### config.mk
export PLATFORM = asap7
export DESIGN_NAME = drv_pwm
export DESIGN_NICKNAME = d
export VERILOG_FILES = /design/src/rtl/drv_pwm.sv
export SDC_FILE = /design/constraint.sdc
export NUM_CORES = 1
export LEC_CHECK = 0
export ABC_AREA = 1
export ABC_CLOCK_PERIOD_IN_PS = 440
export BUFFER_PORTS_ARGS = -buffer_cell BUFx2_ASAP7_75t_R
export CORE_UTILIZATION = 40
export CORNER = TC
export DETAILED_ROUTE_END_ITERATION = 8
export PLACE_DENSITY = 0.67
export REMOVE_ABC_BUFFERS = 1
export SLEW_MARGIN = 20
export SYNTH_ARGS = -nofsm -noshare
export SYNTH_HDL_FRONTEND = slang
export SYNTH_SLANG_ARGS = --single-unit
### constraint.sdc
# times in ps, capacitances in fF
create_clock -name clk -period 440 [get_ports clk]
set_input_delay 66 -clock clk [delete_from_list [all_inputs] [get_ports clk]]
set_output_delay 66 -clock clk [all_outputs]
set_load 1 [all_outputs]
### src/rtl/drv_pwm.sv
`default_nettype none
// ============================================================================
// Module      : drv_pwm
// Description : Dead-time protected half-bridge PWM with a slew-limited duty
//               shadow register and a free-running 4096-cycle period.
// Revision    : 1.0 - initial release
// ============================================================================
module drv_pwm #(
    parameter int unsigned DEAD     = 32,
    parameter int unsigned MAX_STEP = 64
) (
    input  logic        clk,
    input  logic        rst,
    input  logic        en,
    input  logic [11:0] drv_mag,
    output logic        pwm_hi,
    output logic        pwm_lo,
    output logic        period_start,
    output logic [11:0] duty
);

    localparam logic [12:0] C_DEAD     = 13'(DEAD);
    localparam logic [12:0] C_STEP     = 13'(MAX_STEP);
    localparam logic [11:0] C_CNT_LAST = 12'hFFF;

    logic [11:0] cnt_q,    cnt_d;
    logic [11:0] duty_q,   duty_d;
    logic        pwm_hi_q, pwm_hi_d;
    logic        pwm_lo_q, pwm_lo_d;
    logic        ps_q,     ps_d;

    logic        w_wrap;
    logic [12:0] w_cnt_ext;
    logic [12:0] w_duty_ext;
    logic [12:0] w_tgt_ext;
    logic [12:0] w_up;
    logic [12:0] w_dn_thr;
    logic [12:0] w_lo_thr;
    logic [11:0] w_ramp;

    always_comb begin
        w_wrap     = (cnt_q == C_CNT_LAST);
        w_cnt_ext  = {1'b0, cnt_q};
        w_duty_ext = {1'b0, duty_q};
        w_tgt_ext  = {1'b0, drv_mag};

        // 13-bit sums keep the slew comparisons free of wrap-around.
        w_up     = w_duty_ext + C_STEP;
        w_dn_thr = w_tgt_ext + C_STEP;
        w_lo_thr = w_duty_ext + C_DEAD;

        if (w_tgt_ext > w_up) begin
            w_ramp = w_up[11:0];
        end else if (w_dn_thr < w_duty_ext) begin
            w_ramp = duty_q - C_STEP[11:0];
        end else begin
            w_ramp = drv_mag;
        end

        cnt_d  = cnt_q + 12'd1;
        duty_d = duty_q;
        if (!en) begin
            duty_d = '0;
        end else if (w_wrap) begin
            duty_d = w_ramp;
        end

        pwm_hi_d = en && (w_cnt_ext >= C_DEAD) && (cnt_q < duty_q);
        pwm_lo_d = en && (w_cnt_ext >= w_lo_thr);
        ps_d     = w_wrap;
    end

    always_ff @(posedge clk) begin
        if (rst) begin
            cnt_q    <= '0;
            duty_q   <= '0;
            pwm_hi_q <= 1'b0;
            pwm_lo_q <= 1'b0;
            ps_q     <= 1'b0;
        end else begin
            cnt_q    <= cnt_d;
            duty_q   <= duty_d;
            pwm_hi_q <= pwm_hi_d;
            pwm_lo_q <= pwm_lo_d;
            ps_q     <= ps_d;
        end
    end

    assign pwm_hi       = pwm_hi_q;
    assign pwm_lo       = pwm_lo_q;
    assign period_start = ps_q;
    assign duty         = duty_q;

endmodule
`default_nettype wire

==> results by stage, run 1 <==
Status:
- The run finished with clean final reports.

STA:
- Setup repair after global routing left no endpoint under its margin.
- The number of endpoints failing setup at the final stage is 0.
- For the final routed database, the setup TNS stands at 0 ps.
- The minimum clock period is 405 ps.
- Dividing the final minimum period by the clock period gives 92.1%.
- The clock arrives with 6.43 ps of skew.
- The relative max-transition margin is 72.6%.
- For the pin with the worst max-slew slack, the measured transition is 87.5 ps.
- For this run, the top clock speed supported by timing is 2.47 GHz.
- The number of max-slew violations in the final report is 0.
- The final hold violation count is 0.

Worst setup path:
- The data arrival time of the critical path is 449 ps.
- STA classifies the critical path endpoint as a flip-flop.
- The worst flop-to-flop path endpoint is duty[3].
- Walking the worst path, the cells encountered are BUFx3, INVx4, XOR2x2, NAND2x1, NAND2x1, NOR3x1, NAND2x1, INVx2, OAI21x1, BUFx3, NOR3x1, NOR2x2.
- The start of the worst register-to-register path is duty[9].
- The internal reg-to-reg setup slack is 35 ps.
- The number of cells on the worst reg-to-reg path is 12.
- The worst setup path category is flip-flop to flip-flop.
- The type of origin of the critical path is a flip-flop.
- The critical path's largest stage delay is 87 ps.
- The data required time at the worst endpoint is 483 ps.
- The most prevalent standard cell on the critical path is NAND2x1_ASAP7_75t_R.
- The maximum fanout count along the critical path is 14.
- The slowest cell on the critical path is DFFHQNx1_ASAP7_75t_R.

Synth:
- The flip-flop and latch count after synthesis is 27.
- For this run, the number of Yosys warnings is 1.
- The synthesized netlist devotes 30.6% of its cell area to compound gates.
- By area, the combinational part of the netlist is dominated by simple AND/OR/NAND/NOR gates.
- The total standard cell area after synthesis is 43.9 µm².
- Of all flip-flops after synthesis, the portion carrying an async set or reset was 0%.
- Of the total synthesized cell area, the portion taken by XOR and XNOR cells is 4.45%.
- The mean area per synthesized cell is 0.116 µm².
- The count of distinct cell types in the synthesized netlist is 40.
- Summing the areas of all fa, ha and maj instances in the mapped netlist gives 0.598% of the synthesized area.
- The synthesized instance count is 380.
- The primary flip-flop cell chosen by synthesis mapping is DFFHQNx1_ASAP7_75t_R.
- Sequential cells were found to cover 17.9% of the synthesized design area.
- Of the total synthesized cell area, the portion taken by AND, OR, NAND and NOR gates is 34.9%.

Routing:
- Once detail routing completed, the nets flagged for antenna violations numbered 0.
- For this block, the routed nets add up to 786 µm of wire.
- In the final routing, the length of wire on M2 measures 322 µm.
- The routed design uses 395 µm of M3 wire.
- The first routing iteration left 27 violations.
- Using the TritonRoute via totals, the vias-per-cell ratio works out to 6.44.
- The via count is 3070.
- After detailed routing, the average wire length per cell comes to 1.65 µm.
- The count of TritonRoute iterations in the first routing pass is 4.
- The DRC violations left is 0.
- The routed design uses 58 µm of M4 wire.

Floorplan:
- From left edge to right edge, the die measures 12.5 µm.
- The total number of placement rows is 38.
- The floorplan step defined a die boundary enclosing 156 µm².
- The placeable core region is 107 µm².
- The count of boundary I/O pins is 30.
- The effective utilization at floorplan is 41.1%.
- The floorplan step set the die height to 12.5 µm.

Power and ir drop:
- The power per cell area is 3340 nW/µm².
- The largest vdd supply drop is 2020 µV.
- The analysis attributes to cell leakage a power of 43.0 nW.

Finish:
- The area added between synthesis and finish is 7.54%.
- At the end of the flow the core is filled with cells to 44.2%.
- The share of post-route cells with drive strength above 1 is 25.9%.
- The top cell types in the final layout, fill and taps aside, are 44 x INVx1_ASAP7_75t_R, 44 x NAND2x1_ASAP7_75t_R, 40 x NOR2x1_ASAP7_75t_R.
- The total of fill cells in the finished design is 567.
- The antenna diode count is 0.
- The net count of the finished layout is 417.

Global route:
- The first-pass GRT wire length is 1.34 mm.
- The number of global-route vias before repair is 2981.
- The largest net degree at the start of global routing is 19.
- Global routing used 6.51% of the available tracks.
- The final global-route overflow total is 0.

Clock network:
- The number of post-CTS setup repair buffers is 0.
- Clock-pin slew was measured on the worst setup and hold paths at 52 ps.
- Clock latency on the worst-skew pair, taken at its later pin, is 54 ps.
- Buffers inserted during clock tree synthesis total 3.
- The maximum buffer depth of the clock tree is 2.
- The H-tree depth is 1.
- The cell chosen for the clock root is BUFx2_ASAP7_75t_R.
- The CTS tree is built.
- In this run, post-CTS hold repair placed 0 buffers.
- The number of gates resized after CTS was 0.
- The number of sinks driven by the clock tree is 27.

Placed design:
- The wire-length estimate of the detail-placed layout is 650 µm.
- The number of port buffers is 29.
- Routability-driven placement finished with a final weighted congestion of 0.536.

Worst hold path:
- The path with the worst hold slack has its endpoint at duty[2].
- The path class of the tightest hold or removal check is input port to flip-flop.
- Counting instances, the worst hold path has a depth of 3.
- The worst hold path begins at drv_mag[2].

Run:
- Across the run, the number of max-cap violations was 0.
## how the worst max path moves through the flow
| stage | cells past startpoint | slack [ps] | endpoint | start |
|---|---|---|---|---|
| after floorplan | 12 | 13 | duty[3] | duty[6] |
| after global routing | 15 | 17 | duty[3] | duty[6] |
| after global placement | 13 | 40 | duty[3] | drv_mag[7] |
| after CTS | 15 | 39 | duty[3] | duty[6] |
| after detailed placement | 14 | 33 | duty[3] | drv_mag[6] |
| final | 12 | 35 | duty[3] | duty[9] |
## through the flow
step / total power, W / cell area (µm²) / instances / setup slack [ps] / hold WS (ps)
floorplan: 0.0000996 / 41.5 / 360 / 12.6 / 63.4
global placement: 0.000107 / 46.6 / 473 / 40.0 / 67.2
detailed placement: 0.000107 / 46.6 / 473 / 33.1 / 70.4
CTS: 0.000159 / 47.2 / 477 / 38.8 / 33.6
global route: 0.000162 / 47.2 / 477 / 16.9 / 33.1
finish: 0.000158 / 47.2 / 477 / 34.8 / 34.6
## flip-flops by register name, summed over array words and instances (netlist names)
| name | count |
|---|---|
| period_start | 1 |
| cnt_q | 12 |
| pwm_hi | 1 |
| duty | 12 |
| pwm_lo | 1 |
## layer usage
layer  track usage (%)  share of wire (%)
M2                14.8                 41
M3                13.9                 50
M4                2.07                7.4
M5               0.677                1.1
M6                   0                  0
M7                   0                  0
## worst max-delay path: cells and delay by family (launching register included)
kind	cells	cell delay (ps)
and+or+nand+nor	6	130
buffers and inverters	4	110
DFF	1	87
xor gates and xnor gates	1	46
AOI/OAI and AO/OA	1	14
## where the power goes
group | internal [W] | switching, W
sequential | 0.0000725 | 0.000000443
combinational | 0.0000112 | 0.0000198
clock | 0.0000296 | 0.0000241
total | 0.000113 | 0.0000443
## logic make-up (layout without fill, tap and decap cells)
family          Yosys count  count (layout)
compound gates          119             119
xor+xnor                 12              12
fa+ha+maj                 2               2
buf+inv                  76              97
flops                    27              27
simple gates            144             144
## layout make-up
class	count	area, µm²	area share (%)
Sequential cell	27	7.87	16.7
Multi-Input combinational cell	277	31.0	65.6
Tap cell	76	2.22	4.69
Clock buffer	4	0.656	1.39
Inverter	56	2.67	5.65
Timing Repair Buffer	37	2.81	5.96
## cell usage after synthesis (4+ instances only)
cell type,number,area (µm²)
AND3x1_ASAP7_75t_R,8,0.700
BUFx6f_ASAP7_75t_R,5,0.729
OA21x2_ASAP7_75t_R,12,1.22
INVx2_ASAP7_75t_R,10,0.583
OAI21x1_ASAP7_75t_R,35,4.08
AO21x1_ASAP7_75t_R,24,2.10
NAND2x1_ASAP7_75t_R,44,3.85
AOI22x1_ASAP7_75t_R,4,0.583
BUFx2_ASAP7_75t_R,7,0.510
INVx1_ASAP7_75t_R,44,1.92
OAI22x1_ASAP7_75t_R,4,0.583
XOR2x2_ASAP7_75t_R,8,1.28
DFFHQNx1_ASAP7_75t_R,27,7.87
AND2x2_ASAP7_75t_R,10,0.875
NOR2x1_ASAP7_75t_R,40,3.50
AOI21x1_ASAP7_75t_R,32,3.73
AO22x1_ASAP7_75t_R,5,0.656
NAND3x1_ASAP7_75t_R,9,1.44
NOR3x1_ASAP7_75t_R,11,1.76
NOR2x2_ASAP7_75t_R,6,0.875
Note: power is estimated with default switching activity, not from simulation.
==> inputs of run 2 (changes only) <==
--- a/config.mk
+++ b/config.mk
@@ -8,10 +8,13 @@
 export ABC_AREA = 1
 export ABC_CLOCK_PERIOD_IN_PS = 440
 export BUFFER_PORTS_ARGS = -buffer_cell BUFx2_ASAP7_75t_R
+export CELL_PAD_IN_SITES_DETAIL_PLACEMENT = 1
+export CELL_PAD_IN_SITES_GLOBAL_PLACEMENT = 1
 export CORE_UTILIZATION = 40
 export CORNER = TC
 export DETAILED_ROUTE_END_ITERATION = 8
-export PLACE_DENSITY = 0.67
+export HOLD_SLACK_MARGIN = 8.0
+export PLACE_DENSITY = 0.8
 export REMOVE_ABC_BUFFERS = 1
 export SLEW_MARGIN = 20
 export SYNTH_ARGS = -nofsm -noshare
==> results by stage, run 2 (synthesis gave the netlist of run 1 again) <==
Routing:
- The DRC marker count from the first detailed-route iteration is 52 (+93%).
- The total routed wire length on the M2 layer came to 354 µm (+9.9%).
- The total length of routed M3 wires came to 446 µm (+13%).
- The via-per-instance ratio is 6.57 (+2.1%).
- The count of TritonRoute iterations in the first routing pass is 3 (-1).
- The average wire per standard cell is 1.78 µm (+8.0%).
- The M4 wire length was 40 µm (-31%).
- The wire length reported by the detailed router is 856 µm (+8.9%).
- The via count was 3162 (+3.0%).
- The number of nets still failing antenna checks after routing is 0 (unchanged).
- The DRC violations left is 0 (unchanged).

Floorplan:
- The chip width came to 12.5 µm (unchanged).
- The placeable core region is 107 µm² (unchanged).
- The full die area was 156 µm² (unchanged).
- The total number of placement rows is 38 (unchanged).
- The count of boundary I/O pins came to 30 (unchanged).
- The effective utilization at floorplan is 41.1% (unchanged).
- The y dimension of the die is 12.5 µm (unchanged).

Power and ir drop:
- The power per cell area is 3330 nW/µm² (-0.24%).
- The proportion of power drawn by combinational gates was 19.8% (about the same).
- The switching part of the total is 28.4% (+0.28 points).
- The largest vdd supply drop was 1480 µV (-27%).
- The sequential fraction of design power came to 46.0% (-0.3 points).
- The share of total power in the clock network came to 34.1% (about the same).
- The static power due to leakage was 44.0 nW (+2.2%).
- The net switching power figure is 0.0000451 W (+1.6%).
- The internal power of the cells is 0.000114 W (+0.23%).

Worst setup path:
- Traced cell by cell, the critical path runs through BUFx3, INVx2, MAJx2, NOR2x1, OAI21x1, OAI21x1, INVx2, OAI21x1, OAI21x1, BUFx3, OAI21x1, NAND2x1, NOR2x2.
- The type of origin of the critical path is a flip-flop.
- Counting stages on the worst path, the most repeated cell is OAI21x1_ASAP7_75t_R.
- The slowest cell on the critical path is DFFHQNx1_ASAP7_75t_R.
- The maximum fanout count along the critical path came to 9 (-5).
- The data required time at the worst endpoint was 488 ps (+5 ps).
- The data arrival time of the critical path is 449 ps (about the same).
- The setup path with the least slack is of type flip-flop to flip-flop.
- The critical path's largest stage delay came to 84 ps (-3 ps).
- The number of buffers and inverters on the critical path is 4 (unchanged).
- Grouping stages by cell kind, the critical path spends the most delay in compound AO/OA/AOI/OAI gates.
- The worst setup path is captured at a flip-flop.

Global route:
- The largest net degree at the start of global routing was 22 (+3).
- The number of global-route vias before repair is 3109 (+4.3%).
- The total routing usage reported by global routing is 7.07% (+0.57 points).
- The final global-route overflow total is 0 (unchanged).
- The first-pass GRT wire length is 1.45 mm (+8.0%).

Clock network:
- The CTS tree is built.
- The total CTS buffers came to 3 (unchanged).
- The post-cts resize count was 0 (unchanged).
- The quantity of hold-fixing buffers added after cts is 0 (unchanged).
- The H-tree depth is 1 (unchanged).
- The maximum buffer depth of the clock tree is 2 (unchanged).
- The clock transition time at the flip-flop clock pins of the worst setup and hold paths was 53 ps (+2 ps).
- The number of sinks driven by the clock tree is 27 (unchanged).
- The number of post-CTS setup repair buffers is 0 (unchanged).
- The clock latency on the worst-skew pair is 55 ps (about the same).
- The cell chosen for the clock root is BUFx2_ASAP7_75t_R.

Run:
- The reported max-cap violation count was 0 (unchanged).

STA:
- The final worst-path cycle share is 91.1% (-0.96 points).
- The relative max-transition margin is 69.8% (-2.8 points).
- The maximum clock frequency is 2.49 GHz (+1.1%).
- The worst-case clock skew is 6.58 ps (+0.157 ps).
- Setup repair after global routing left no endpoint under its margin.
- The worst hold slack is 32.8 ps (-1.71 ps).
- The final critical-path setup slack is 39.0 ps (+4.23 ps).
- The number of endpoints failing setup at the final stage was 0 (unchanged).
- The number of max-slew violations in the final report was 0 (unchanged).
- The minimum clock period is 401 ps (-4.23 ps).
- The setup TNS is 0 ps (unchanged).
- The final hold violation count is 0 (unchanged).
- The transition time at the pin with the least slew margin came to 96.6 ps (+9.01 ps).

Finish:
- The total of fill cells in the finished design came to 748 (+32%).
- The area used by sequential logic in the layout was 7.87 µm² (unchanged).
- The antenna diode count was 0 (unchanged).
- The share of post-route cells with drive strength above 1 came to 26.7% (+0.73 points).
- The final net count is 421 (+0.96%).
- The final standard cell utilization of the core is 44.5% (+0.38 points).
- In the layout the commonest cells are 44 x INVx1_ASAP7_75t_R, 44 x NAND2x1_ASAP7_75t_R, 40 x NOR2x1_ASAP7_75t_R.
- The total non-filler cell area in the finished layout is 47.6 µm² (+0.86%).
- The area added between synthesis and finish is 8.47%.
- The area of combinational cells with multiple inputs is 31.0 µm² (unchanged).

Placed design:
- The post-DP HPWL came to 709 µm (+9.0%).
- The post-place instance area is 46.7 µm² (+0.38%).
- The number of port buffers is 29 (unchanged).
- The routability-driven placement congestion ratio is 0.553 (+3.2%).
- The pre-CTS setup slack is 3.37 ps (-29.7 ps).

Status:
- The run finished with clean final reports.

Worst hold path:
- The min-delay analysis places its worst path in the category input port to flip-flop.
-- run 2: cell types whose count changed in the layout (fill, tap and decap cells not counted), sizes merged --
| cell | change |
|---|---|
| BUF | +4 |
-- run 2: layout make-up --
cell class / count / area share (%)
Inverter: 56 / 5.60
Tap cell: 76 / 4.65
Sequential cell: 27 / 16.5
Timing Repair Buffer: 41 / 6.77
Clock buffer: 4 / 1.38
Multi-Input combinational cell: 277 / 65.1
-- run 2: final timing paths --
check	slack, ps	endpoint	depth (start not counted)	from
max	39	duty[5]	13	duty[6]
min	33	duty[2]	3	drv_mag[2]
max reg2reg	39	duty[5]	13	duty[6]
min reg2reg	72	cnt_q[0]	2	cnt_q[0]
-- run 2: stage by stage --
stage / std cells / total power [W]
3_5_place_dp: 475 / 0.000108
2_1_floorplan: 360 / 0.0000996
4_1_cts: 479 / 0.000159
6_report: 481 / 0.000159
5_1_grt: 481 / 0.000163
3_3_place_gp: 475 / 0.000107
-- run 2: tightest hold or removal path, cell delays in order --
cell	delay, ps
BUFx2_ASAP7_75t_R	20
NOR3x1_ASAP7_75t_R	14
NOR2x1_ASAP7_75t_R	11
-- run 2: metal layers --
layer  track usage (%)  up-vias  part of all wire (%)
M2                16.3     1774                    41
M3                15.1       83                    52
M4                1.60       17                   4.7
M1                   -     1288                     -
M5                1.03        0                   1.6
M6                   0        0                     0
M7                   0        -                     0
-- run 2: power by group through the flow --
stage	combinational [W]	sequential [W]	clock, W
after CTS	0.0000312	0.0000730	0.0000549
after floorplan	0.0000232	0.0000763	0
after global routing	0.0000334	0.0000731	0.0000564
after detailed placement	0.0000311	0.0000764	0
final	0.0000315	0.0000730	0.0000542
after global placement	0.0000307	0.0000764	0
==> inputs of run 3 (changes only) <==
--- a/config.mk
+++ b/config.mk
@@ -10,13 +10,12 @@
 export BUFFER_PORTS_ARGS = -buffer_cell BUFx2_ASAP7_75t_R
 export CELL_PAD_IN_SITES_DETAIL_PLACEMENT = 1
 export CELL_PAD_IN_SITES_GLOBAL_PLACEMENT = 1
-export CORE_UTILIZATION = 40
+export CORE_UTILIZATION = 25
 export CORNER = TC
 export DETAILED_ROUTE_END_ITERATION = 8
 export HOLD_SLACK_MARGIN = 8.0
-export PLACE_DENSITY = 0.8
+export PLACE_DENSITY = 0.58
 export REMOVE_ABC_BUFFERS = 1
-export SLEW_MARGIN = 20
 export SYNTH_ARGS = -nofsm -noshare
 export SYNTH_HDL_FRONTEND = slang
 export SYNTH_SLANG_ARGS = --single-unit
==> results by stage, run 3 (synthesis gave the netlist of run 1 again) <==
Status:
- The flow ran to the end, and the final reports show no timing, DRC or antenna violations.

Finish:
- The final cell count without fillers is 503 (+4.6%).
- The library cells used most frequently in the layout, excluding fill and tap cells, are 44 x INVx1_ASAP7_75t_R, 44 x NAND2x1_ASAP7_75t_R, 40 x NOR2x1_ASAP7_75t_R.
- The area added between synthesis and finish is 10.5%.
- The antenna diode count is 0 (unchanged).
- The final net count is 423 (+0.48%).
- The share of post-route cells with drive strength above 1 is 27.0% (+0.36 points).

Global route:
- The final global-route overflow total is 0 (unchanged).
- The number of global-route vias before repair is 3070 (-1.3%).
- The largest net degree at the start of global routing is 19 (-14%).
- The total routing usage reported by global routing came to 5.02% (-2.1 points).
- The first-pass GRT wire length was 1.52 mm (+4.8%).

Worst hold path:
- The instance count along the most critical hold path is 3 (unchanged).
- The startpoint identified for the worst hold timing path is drv_mag[2].
- The min-delay analysis places its worst path in the category input port to flip-flop.

Run:
- The reported max-cap violation count is 0 (unchanged).

Worst setup path:
- The data required time at the worst endpoint was 489 ps (about the same).
- The maximum fanout count along the critical path is 14 (+5).
- STA classifies the critical path startpoint as a flip-flop.
- The worst setup path category is flip-flop to flip-flop.
- The start of the worst register-to-register path is duty[6].
- The internal reg-to-reg setup slack is 56 ps (+17 ps).
- STA classifies the critical path endpoint as a flip-flop.
- The critical path endpoint is duty[3].
- The critical path starts at duty[6].
- The worst register-to-register path ends at duty[3].
- The data arrival time of the critical path is 433 ps (-16 ps).
- The depth of the most critical reg-to-reg path came to 15 (+2).

Clock network:
- The number of sinks driven by the clock tree came to 27 (unchanged).
- The cell chosen for the clock root is BUFx4_ASAP7_75t_R.
- The post-cts resize count is 0 (unchanged).
- The H-tree depth came to 1 (unchanged).
- The maximum buffer depth of the clock tree is 2 (unchanged).
- The CTS tree is built.
- The total CTS buffers was 3 (unchanged).
- The clock latency on the worst-skew pair was 57 ps (+2 ps).
- The clock transition time at the flip-flop clock pins of the worst setup and hold paths came to 32 ps (-21 ps).

Placed design:
- The instance count after placement with tap cells included was 498 (+4.8%).
- The number of port buffers is 29 (unchanged).
- The routability-driven placement congestion ratio is 0.565 (+2.2%).
- The post-DP HPWL is 767 µm (+8.2%).

Floorplan:
- The y dimension of the die came to 15.3 µm (+22%).
- The placeable core region is 171 µm² (+60%).
- The effective utilization at floorplan came to 25.7% (-15 points).
- The count of boundary I/O pins is 30 (unchanged).
- The chip width came to 15.3 µm (+22%).
- The total number of placement rows was 48 (+26%).
- The full die area is 233 µm² (+49%).

Power and ir drop:
- The sequential fraction of design power is 44.3% (-1.7 points).
- The share of total power in the clock network was 36.4% (+2.3 points).
- The internal power of the cells came to 0.000119 W (+4.9%).
- The static power due to leakage is 44.7 nW (+1.7%).
- The power per cell area is 3400 nW/µm² (+2.0%).
- The switching part of the total is 27.7% (-0.68 points).
- The net switching power figure is 0.0000457 W (+1.4%).
- The largest vdd supply drop is 1550 µV (+4.6%).
- The proportion of power drawn by combinational gates is 19.2% (-0.6 points).

STA:
- The minimum clock period is 384 ps (-16.8 ps).
- The final hold violation count is 0 (unchanged).
- The final worst-path cycle share is 87.3% (-3.8 points).
- The worst hold slack is 36.8 ps (+3.98 ps).
- The maximum clock frequency came to 2.60 GHz (+4.4%).
- Setup repair after global routing left no endpoint under its margin.
- The transition time at the pin with the least slew margin is 86.7 ps (-9.88 ps).
- The number of max-slew violations in the final report was 0 (unchanged).
- The relative max-transition margin was 72.9% (+3.1 points).
- The worst-case clock skew is 3.84 ps (-2.75 ps).
- The number of endpoints failing setup at the final stage is 0 (unchanged).
- The setup TNS is 0 ps (unchanged).

Routing:
- The via count is 3057 (-3.3%).
- The total routed wire length on the M2 layer is 415 µm (+17%).
- The average wire per standard cell is 1.83 µm (+2.9%).
- The DRC marker count from the first detailed-route iteration is 61 (+17%).
- The number of nets still failing antenna checks after routing came to 0 (unchanged).
- The total length of routed M3 wires is 441 µm (-1.1%).
- The wire length reported by the detailed router is 921 µm (+7.6%).
- The M4 wire length is 49 µm (+23%).
- The DRC violations left came to 0 (unchanged).
- The via-per-instance ratio is 6.08 (-7.5%).
- The count of TritonRoute iterations in the first routing pass is 3 (unchanged).
run 3: routing by layer:
metal,track usage (%),vias up,share of wire (%)
M7,0,-,0
M5,0.572,0,1.6
M3,9.92,72,48
M2,12.1,1679,45
M6,0,0,0
M1,-,1291,-
M4,1.68,15,5.3
run 3: layout make-up:
cell class              instances  area, µm²
fillers                       961        122
multi-input cells             277       31.0
flip-flops and latches         27       7.87
repair buffers                 43       3.46
well taps                      96       2.80
inverters                      56       2.67
clock buffers                   4      0.744
run 3: what timing repair did:
item | 4_1_cts | 5_1_grt
setup endpoints to repair | 0 | 6
setup buffers | 0 | 1
hold buffers | 0 | 0
run 3: worst min path at each step:
stage | slack (ps) | end
finish | 37 | duty[2]
global route | 35 | duty[4]
CTS | 35 | duty[1]
detailed placement | 68 | cnt_q[0]
global placement | 68 | cnt_q[0]
floorplan | 63 | cnt_q[0]
run 3: through the flow:
step	area (µm²)	utilization [%]	total power (W)	setup slack (ps)
final	48.5	28.4	0.000165	55.8
after global routing	48.5	28.4	0.000170	36.4
after CTS	48.4	28.3	0.000166	10.2
after detailed placement	47.6	27.9	0.000108	8.63
after global placement	47.6	27.9	0.000108	17.9
after floorplan	41.5	-	0.0000996	12.6
run 3: power groups by stage:
stage	Clock, W	Combinational [W]	Sequential, W
final	0.0000601	0.0000317	0.0000731
after global routing	0.0000634	0.0000337	0.0000731
after CTS	0.0000615	0.0000317	0.0000731
after detailed placement	0	0.0000316	0.0000764
after global placement	0	0.0000314	0.0000764
after floorplan	0	0.0000232	0.0000763
run 3: critical path, cell delays in order, from the launching register on:
cell	delay [ps]
DFFHQNx1_ASAP7_75t_R	79
BUFx3_ASAP7_75t_R	40
INVx2_ASAP7_75t_R	19
AO21x1_ASAP7_75t_R	27
NAND2x1_ASAP7_75t_R	20
NOR2x1_ASAP7_75t_R	24
INVx1_ASAP7_75t_R	17
NAND3x1_ASAP7_75t_R	12
NOR2x1_ASAP7_75t_R	14
NAND2x1_ASAP7_75t_R	16
INVx2_ASAP7_75t_R	13
OAI21x1_ASAP7_75t_R	12
BUFx6f_ASAP7_75t_R	28
OAI21x1_ASAP7_75t_R	18
NAND2x1_ASAP7_75t_R	16
NOR2x2_ASAP7_75t_R	11
